$ cat src/rtl/cq_pkg.sv
// ---------------------------------------------------------------------------
// cq_pkg
// Shared helpers for the parametrised circular queue (param_cq):
//   log2_depth() - address width AW for a given DEPTH
//   ptr_width()  - pointer width AW+1 (address bits plus one wrap bit)
//   is_pow2()    - DEPTH legality test (power of two, at least 2)
//   af_level_ok()/ae_level_ok() - flag threshold range tests
// The range tests are evaluated at elaboration time by param_cq.
// ---------------------------------------------------------------------------
package cq_pkg;

    // Smallest r with 2**r >= depth.
    function automatic int log2_depth(input int depth);
        int r;
        r = 0;
        for (int i = 0; i < 31; i++) begin
            if ((1 << i) < depth) r = i + 1;
        end
        return r;
    endfunction

    // Pointer width: address bits plus the wrap bit that tells full from empty.
    function automatic int ptr_width(input int depth);
        return log2_depth(depth) + 1;
    endfunction

    function automatic bit is_pow2(input int n);
        return (n >= 2) && ((n & (n - 1)) == 0);
    endfunction

    function automatic bit af_level_ok(input int af_level, input int depth);
        return (af_level >= 1) && (af_level <= depth);
    endfunction

    function automatic bit ae_level_ok(input int ae_level, input int depth);
        return (ae_level >= 0) && (ae_level <= depth - 1);
    endfunction

endpackage

$ cat src/rtl/param_cq_if.sv
// ---------------------------------------------------------------------------
// param_cq_if
// Producer/consumer side of the circular queue.
//   master : drives flush, wr, din, rd; observes data and status
//   slave  : the queue itself
// Signals:
//   flush        synchronous clear of queue state
//   wr / din     write request and data
//   rd           pop the entry currently on dout
//   dout         head entry (0 when empty)
//   empty, full, almost_empty, almost_full, count   occupancy status
//   overflow, underflow                             sticky error flags
// ---------------------------------------------------------------------------
interface param_cq_if #(
    parameter int WIDTH = 8,
    parameter int DEPTH = 8
);
    localparam int PW = cq_pkg::ptr_width(DEPTH);

    logic             flush;
    logic             wr;
    logic [WIDTH-1:0] din;
    logic             rd;
    logic [WIDTH-1:0] dout;
    logic             empty;
    logic             full;
    logic             almost_empty;
    logic             almost_full;
    logic [PW-1:0]    count;
    logic             overflow;
    logic             underflow;

    modport master (
        output flush, wr, din, rd,
        input  dout, empty, full, almost_empty, almost_full, count,
               overflow, underflow
    );

    modport slave (
        input  flush, wr, din, rd,
        output dout, empty, full, almost_empty, almost_full, count,
               overflow, underflow
    );

endinterface

$ cat src/rtl/cq_ptr.sv
// ---------------------------------------------------------------------------
// cq_ptr
// Queue pointer register: PW bits (AW address bits + wrap bit).
// Ports:
//   clk    rising-edge clock
//   reset  asynchronous active-low reset, clears the pointer
//   clr    synchronous clear, has priority over inc
//   inc    advance the pointer by one (wraps naturally modulo 2**PW)
//   ptr    current pointer value
// ---------------------------------------------------------------------------
module cq_ptr #(
    parameter int PW = 4
) (
    input  logic          clk,
    input  logic          reset,
    input  logic          clr,
    input  logic          inc,
    output logic [PW-1:0] ptr
);

    always_ff @(posedge clk or negedge reset) begin
        if (!reset) begin
            ptr <= '0;
        end else if (clr) begin
            ptr <= '0;
        end else if (inc) begin
            ptr <= ptr + PW'(1);
        end
    end

endmodule

$ cat src/rtl/param_cq.sv
// ---------------------------------------------------------------------------
// param_cq
// Circular FIFO queue, WIDTH-bit entries, DEPTH slots, show-ahead read port.
// Every slot is usable: each pointer carries a wrap bit, so equal pointers
// mean empty and equal addresses with differing wrap bits mean full.
// Ports:
//   clk    sole clock, rising edge
//   reset  asynchronous active-low reset (pointers and error flags)
//   bus    param_cq_if.slave: flush, wr/din, rd, dout, status and error flags
// All outputs are decoded from registered state only.
// ---------------------------------------------------------------------------
module param_cq
    import cq_pkg::*;
#(
    parameter int WIDTH    = 8,
    parameter int DEPTH    = 8,
    parameter int AF_LEVEL = 6,
    parameter int AE_LEVEL = 1
) (
    input  logic       clk,
    input  logic       reset,
    param_cq_if.slave  bus
);

    localparam int AW = log2_depth(DEPTH);
    localparam int PW = AW + 1;

    localparam logic [PW-1:0] AF_CNT = PW'(AF_LEVEL);
    localparam logic [PW-1:0] AE_CNT = PW'(AE_LEVEL);

    // Elaboration-time parameter legality.
    if (!is_pow2(DEPTH)) begin : g_bad_depth
        $error("param_cq: DEPTH must be a power of two >= 2");
    end
    if (!af_level_ok(AF_LEVEL, DEPTH)) begin : g_bad_af
        $error("param_cq: AF_LEVEL must be in 1..DEPTH");
    end
    if (!ae_level_ok(AE_LEVEL, DEPTH)) begin : g_bad_ae
        $error("param_cq: AE_LEVEL must be in 0..DEPTH-1");
    end

    logic [PW-1:0]    rd_ptr;
    logic [PW-1:0]    wr_ptr;
    logic [AW-1:0]    rd_addr;
    logic [AW-1:0]    wr_addr;
    logic [PW-1:0]    count_w;
    logic             empty_w;
    logic             full_w;
    logic             wr_acc;
    logic             rd_acc;
    logic             wr_err;
    logic             rd_err;
    logic             overflow_q;
    logic             underflow_q;
    logic [WIDTH-1:0] mem [DEPTH];

    assign rd_addr = rd_ptr[AW-1:0];
    assign wr_addr = wr_ptr[AW-1:0];

    assign count_w = wr_ptr - rd_ptr;
    assign empty_w = (wr_ptr == rd_ptr);
    assign full_w  = (wr_addr == rd_addr) && (wr_ptr[AW] != rd_ptr[AW]);

    // A write into a full queue is fine when the head is popped on the same
    // edge: the slot being overwritten is the one leaving. No bypass exists
    // for the empty case, so a read of an empty queue is always rejected.
    assign wr_acc = bus.wr & (~full_w | bus.rd);
    assign rd_acc = bus.rd & ~empty_w;
    assign wr_err = bus.wr & full_w & ~bus.rd;
    assign rd_err = bus.rd & empty_w;

    // Pointers: flush (clr) wins over any accepted access.
    cq_ptr #(.PW(PW)) u_rd_ptr (
        .clk   (clk),
        .reset (reset),
        .clr   (bus.flush),
        .inc   (rd_acc),
        .ptr   (rd_ptr)
    );

    cq_ptr #(.PW(PW)) u_wr_ptr (
        .clk   (clk),
        .reset (reset),
        .clr   (bus.flush),
        .inc   (wr_acc),
        .ptr   (wr_ptr)
    );

    // Storage is not reset; stale contents are masked by the pointers.
    always_ff @(posedge clk) begin
        if (!bus.flush && wr_acc) begin
            mem[wr_addr] <= bus.din;
        end
    end

    // Sticky error flags, cleared only by reset or flush.
    always_ff @(posedge clk or negedge reset) begin
        if (!reset) begin
            overflow_q  <= 1'b0;
            underflow_q <= 1'b0;
        end else if (bus.flush) begin
            overflow_q  <= 1'b0;
            underflow_q <= 1'b0;
        end else begin
            if (wr_err) overflow_q  <= 1'b1;
            if (rd_err) underflow_q <= 1'b1;
        end
    end

    assign bus.dout         = empty_w ? '0 : mem[rd_addr];
    assign bus.empty        = empty_w;
    assign bus.full         = full_w;
    assign bus.count        = count_w;
    assign bus.almost_empty = (count_w <= AE_CNT);
    assign bus.almost_full  = (count_w >= AF_CNT);
    assign bus.overflow     = overflow_q;
    assign bus.underflow    = underflow_q;

endmodule
$ cat src/flat_wrapper.sv
// flat-port wrapper written by rule: the top's interface ports become plain ports
module param_cq_flat import cq_pkg::*;
#(
    parameter int WIDTH    = 8,
    parameter int DEPTH    = 8,
    parameter int AF_LEVEL = 6,
    parameter int AE_LEVEL = 1
)
  (clk, reset, bus_flush, bus_wr, bus_din, bus_rd, bus_dout, bus_empty, bus_full, bus_almost_empty, bus_almost_full, bus_count, bus_overflow, bus_underflow);
  param_cq_if #(.WIDTH(WIDTH), .DEPTH(DEPTH)) bus_i ();
  input  logic clk;
  input  logic reset;
  input wire logic [$bits(bus_i.flush)-1:0] bus_flush;
  input wire logic [$bits(bus_i.wr)-1:0] bus_wr;
  input wire logic [$bits(bus_i.din)-1:0] bus_din;
  input wire logic [$bits(bus_i.rd)-1:0] bus_rd;
  output wire logic [$bits(bus_i.dout)-1:0] bus_dout;
  output wire logic [$bits(bus_i.empty)-1:0] bus_empty;
  output wire logic [$bits(bus_i.full)-1:0] bus_full;
  output wire logic [$bits(bus_i.almost_empty)-1:0] bus_almost_empty;
  output wire logic [$bits(bus_i.almost_full)-1:0] bus_almost_full;
  output wire logic [$bits(bus_i.count)-1:0] bus_count;
  output wire logic [$bits(bus_i.overflow)-1:0] bus_overflow;
  output wire logic [$bits(bus_i.underflow)-1:0] bus_underflow;
  assign bus_i.flush = bus_flush;
  assign bus_i.wr = bus_wr;
  assign bus_i.din = bus_din;
  assign bus_i.rd = bus_rd;
  assign bus_dout = bus_i.dout;
  assign bus_empty = bus_i.empty;
  assign bus_full = bus_i.full;
  assign bus_almost_empty = bus_i.almost_empty;
  assign bus_almost_full = bus_i.almost_full;
  assign bus_count = bus_i.count;
  assign bus_overflow = bus_i.overflow;
  assign bus_underflow = bus_i.underflow;
  param_cq #(.WIDTH(WIDTH), .DEPTH(DEPTH), .AF_LEVEL(AF_LEVEL), .AE_LEVEL(AE_LEVEL)) u_core (.clk(clk), .reset(reset), .bus(bus_i));
endmodule
$ cat config.mk
export PLATFORM = ihp-sg13g2
export DESIGN_NAME = param_cq_flat
export DESIGN_NICKNAME = d
export VERILOG_FILES = /design/src/rtl/cq_pkg.sv /design/src/rtl/param_cq_if.sv /design/src/rtl/cq_ptr.sv /design/src/rtl/param_cq.sv /design/src/flat_wrapper.sv
export SDC_FILE = /design/constraint.sdc
export NUM_CORES = 1
export LEC_CHECK = 0
export BUFFER_PORTS_ARGS = -buffer_cell sg13g2_buf_2
export CAP_MARGIN = 20
export CORE_MARGIN = 25
export CORE_UTILIZATION = 59
export DETAILED_ROUTE_END_ITERATION = 10
export PLACE_DENSITY = 0.82
export REMOVE_ABC_BUFFERS = 1
export SLEW_MARGIN = 10
export SYNTH_ARGS = -nofsm -noshare
export SYNTH_HDL_FRONTEND = slang
export SYNTH_SLANG_ARGS = --single-unit
$ cat constraint.sdc
create_clock -name clk -period 1.5 [get_ports clk]
set_input_delay 0.225 -clock clk [delete_from_list [all_inputs] [get_ports clk]]
set_output_delay 0.225 -clock clk [all_outputs]
set_load 0.02 [all_outputs]
# After elaboration in Yosys (flattened, before gate mapping)
# Memory sizes are Yosys's and may differ from the RTL's.
# Cells that the tools add are included.
# totals
register_bits,10
ramBits,64
in_bits,13
output_inout_bits,18
word_cells,40
mem_count,1
# mem_list
memory,words,word_bits,rd,rd_ports_with_merged_regs,wr,line_no,rtl
u_core.mem,8,8,1,0,1,param_cq.sv:55,logic [WIDTH-1:0] mem [DEPTH];
# classes
addsub,3
magnitude_cmp,2
n_eq_ne,3
n_mux,11
bitwise,9
reduce_logical,7
# ops
cell,count
2-to-1 mux 4 bit,4
adder 4 x 1 -> 4 bit (second input constant),2
2-to-1 mux 8 bit,1
nonzero test 2 bit,4
2-to-1 mux 1 bit,6
bitwise AND 1 bit,5
== test 4 bit,1
greater-or-equal comparator 4 x 3 -> 1 bit (second input constant),1
less-or-equal comparator 4 x 1 -> 1 bit (second input constant),1
subtractor 4 bit,1
== test 3 bit,1
inverter 1 bit,3
logical AND 1 bit,2
zero test 1 bit,1
inequality test 1 bit,1
bitwise OR 1 bit,1

# Logic depth before layout (Yosys ltp)
# depth
depth_word,8
mapped_depth,8
mapped_depth_nobuf,6

# Modules after synthesis
# Synthesis repeated with hierarchy kept, for this count alone.
# hier_totals
cells_unflattened,273
hier_area_um2,6666.1
# modules_own_cells
mod,instances,cells_per_inst,area_per_inst_um2,seq_area_each_um2
param_cq,1,243,6045.6,3233.3
cq_ptr,2,15,310.3,196.0

# Worst setup path after synthesis
# No wires, ideal clock.
# synth_path
kind,flip-flop to output port
from,register u_core.u_rd_ptr.ptr[1]
to,output port bus_almost_empty
arrival_ps,1105
t_required_ps,1275
slack_ps,170
stages_incl_launch_ff,7
path_buffers,1
cell_sequence,dfrbpq_1 > buf_1 > nor2b_1 > a221oi_1 > a21oi_1 > xnor2_1 > nor3_1
# synth_between
elab_chain_cells,2
# synth_rtl
element,line_no,rtl
from (decl),cq_ptr.sv:18,output logic [PW-1:0] ptr
from (signal assigned),cq_ptr.sv:27,ptr <= ptr + PW'(1);
subtractor 4 bit,param_cq.sv:60,assign count_w = wr_ptr - rd_ptr;
named net bus_count[3],flat_wrapper.sv:22,output wire logic [$bits(bus_i.count)-1:0] bus_count;
less-or-equal comparator 4 x 1 -> 1 bit,param_cq.sv:114,assign bus.almost_empty = (count_w <= AE_CNT);
to (decl),flat_wrapper.sv:20,output wire logic [$bits(bus_i.almost_empty)-1:0] bus_almost_empty;
# The timed path passes the listed nets, and every way through them passes these cells.

# Worst setup path after layout
# layout_path
from,register u_core.u_wr_ptr.ptr[0]
to,output port bus_almost_full
# layout_between
elab_chain_cells,2
# layout_rtl
element,line_no,rtl
from (decl),cq_ptr.sv:18,
from (signal assigned),cq_ptr.sv:27,
subtractor 4 bit,param_cq.sv:60,
greater-or-equal comparator 4 x 3 -> 1 bit,param_cq.sv:115,assign bus.almost_full = (count_w >= AF_CNT);
to (decl),flat_wrapper.sv:21,output wire logic [$bits(bus_i.almost_full)-1:0] bus_almost_full;
# No other way between the ends.

==> results_dict.tcl <==
set metrics [dict create \
    core.rowCount 27 \
    max_buffers_root_to_sink 2 \
    finalMaxSlewViolations 0 \
    drc_errors 0 \
    yosys_warnings 1 \
    crit_arrival_ps 1370 \
    worstSetupPathType "reg -> out" \
    cts-htree-levels 4 \
    most-common-layout-cells "68 x dfrbpq_1, 64 x mux2_1, 64 x tiehi, 35 x buf_8, 32 x buf_2" \
    finish.net_count 434 \
    grt_setup_unrepaired "yes" \
    yosys_most_used_dff "dfrbpq_1" \
    portBuffers 30 \
    area_growth_pct 26.5 \
    drt-pass1-iter-count 4 \
    cts_root_buf "buf_4" \
    clk_transition_reported_paths_ps 30 \
    die_y_um 156 \
    postRouteWirelength_mm 12.3 \
    hpwl_mm 8.12 \
    setup_viol 12 \
    whs_ps 85.0 \
    drv_fanout 1 \
    violations "max-fanout violations, negative setup slack" \
    die_width_um 156 \
    place_congestion 0.515 \
    vdd_drop_max_uv 6970 \
    drive_gt1_frac 0.228 \
    stdcell_area_sq_um 8340 \
    cp-start-kind "flop" \
    tap-cell-count 0 \
    postRouteAntennaNets 0 \
    power-per-cell-area_nw_per_um2 703 \
    critPathCaptureType "output pin" \
    finalWorstSetupSlack_ps -90.4 \
    synth.ff_latch_count 74 \
    run_status "finished, violations left" \
    post-route-period-util 1.06 \
    clk_latency_ps 340 \
    synth.yosys.seq_area_share 0.550 \
    timing.hold.worst.class "in -> async" \
    via_per_inst 5.96 \
    mappedNetlistArea_sq_um 6600 \
    tritoncts "built" \
    layout.cells.most_common "dfrbpq_1" \
    floorplan.initialDensity 0.615 \
    dpl.cell_count 384 \
    antenna_cells_inserted 0 \
    floorplan.die_area_sq_um 24300 \
    synthCells 267 \
    clock.fmax_mhz 629 \
    fill_cells 384 \
    fin_setup_tns_ps -595 \
    required_time_of_the_worst_setup_path_ps 1270 \
    detailroute.via_count 2531 \
    p_leak_nw 222 \
    instances_no_fill 425 \
    via_count_of_the_first_global_routing_pass 2665 \
    worst_clock_skew_ps 7.47 \
    globalRouteTotalUtil 0.0715 \
    cts_buffers 17 \
    total_i_o_pin_count 31 \
    grt_pass1_wl_mm 19.0 \
    power_mw 5.87 \
    ys_types 29 \
    tightestPinTransition_ps 265 \
    cts.sinks 74 \
    antenna_found_initial 0 \
    layout_min_cycle_time_ps 1590 \
    max-cap-violations 0 \
    timing.final.hold_violations 0 \
    grt_max_degree 17 \
    detailedRoute.firstIterationViolations 120 \
    dpl-instance-area_sq_um 7390 \
    coreArea_sq_um 10700 \
    maxSlewHeadroom 0.894 \
    globalRouteOverflowTotal 0 \
    routed_wire_length_per_instance_um 28.9 \
    synth.avg_cell_area_sq_um 24.7 \
    critical_path.max_fanout 5 \
]
registers in the layout, indices dropped and copies added, names as in the netlist:
| register | count |
|---|---|
| u_core.mem | 64 |
| u_core.bus.underflow | 1 |
| u_core.u_rd_ptr.ptr | 4 |
| u_core.u_wr_ptr.ptr | 4 |
| u_core.bus.overflow | 1 |
worst paths after layout:
| path | start | end | slack (ps) | cells past startpoint |
|---|---|---|---|---|
| max | u_core.u_wr_ptr.ptr[0] | bus_almost_full | -90 | 7 |
| max in group asynchronous | reset | u_core.u_wr_ptr.ptr[0] | 1120 | 2 |
| min in group clk | bus_flush | u_core.bus.underflow | 130 | 3 |
| min reg2reg | u_core.bus.underflow | u_core.bus.underflow | 280 | 2 |
| max reg2reg | u_core.u_rd_ptr.ptr[0] | u_core.mem[5][6] | 90 | 9 |
| min | reset | u_core.bus.underflow | 80 | 1 |
synth_stat cells (2+ instances only):
library cell	number	share of area
o21ai_1	4	0.0055
nand4_1	4	0.0066
nor2_1	13	0.014
mux2_1	64	0.18
nand2b_1	2	0.0028
inv_1	4	0.0033
nand3_1	7	0.0096
dfrbpq_1	74	0.55
and2_1	2	0.0028
buf_2	4	0.0055
buf_1	4	0.0044
a21oi_1	14	0.019
nor2b_1	4	0.0055
nand2_1	17	0.019
mux4_1	16	0.092
nor3_1	2	0.0028
buf_8	7	0.025
xnor2_1	10	0.022
xor2_1	5	0.011
what timing repair did:
item | in CTS | in global routing
hold endpoints to repair | 0 | 0
pin swaps | 5 | 8
setup buffers | 8 | 12
gates resized for setup | 47 | 23
cloned | 0 | 0
hold buffers | 0 | 0
setup endpoints to repair | 24 | 57
routing by layer:
metal   track usage  share of wire  vias up  routed length (um)
Metal1            -              -     1286                   -
Metal2        0.178           0.53     1200                6550
Metal3        0.113           0.44       45                5440
Metal4      0.00246          0.024        0                 294
Metal5            0              0        -                   0
critical path: stages (launching register included):
cell	delay (ps)
dfrbpq_2	200
buf_2	100
nand2b_1	110
a221oi_1	160
a21oi_1	80
xnor2_1	150
a21o_1	150
buf_8	80
stage by stage:
stage / setup WS [ps] / util
after floorplan: -856 / -
after global placement: -24.3 / 0.688
after detailed placement: -38.2 / 0.688
after CTS: -88.9 / 0.762
after global routing: -170 / 0.778
final: -90.4 / 0.778
layout make-up:
cell class                      count  area [sq um]  area share
Clock buffer                       17           392      0.0470
Clock inverter                      6          32.7     0.00391
Inverter                            5          30.8     0.00370
Multi-Input combinational cell    170          2720       0.326
Sequential cell                    74          3640       0.436
Tie cell                           64           464      0.0557
Timing Repair Buffer               89          1070       0.129
cells by family after synthesis:
kind of cell	after synthesis	share of synthesized area
AO/OA/AOI/OAI	20	0.0289
XOR/XNOR	15	0.0330
buffers and inverters	22	0.0484
flip-flops	74	0.550
multiplexers	80	0.268
other	1	0.00110
AND/OR/NAND/NOR	55	0.0707
where the power goes:
group | internal, mW | total (mW) | switching (mW)
registers | 3.08 | 3.19 | 0.111
clock network | 0.816 | 1.35 | 0.531
logic | 0.791 | 1.33 | 0.542
total | 4.68 | 5.87 | 1.18
Power figures use the tool's default switching activity.
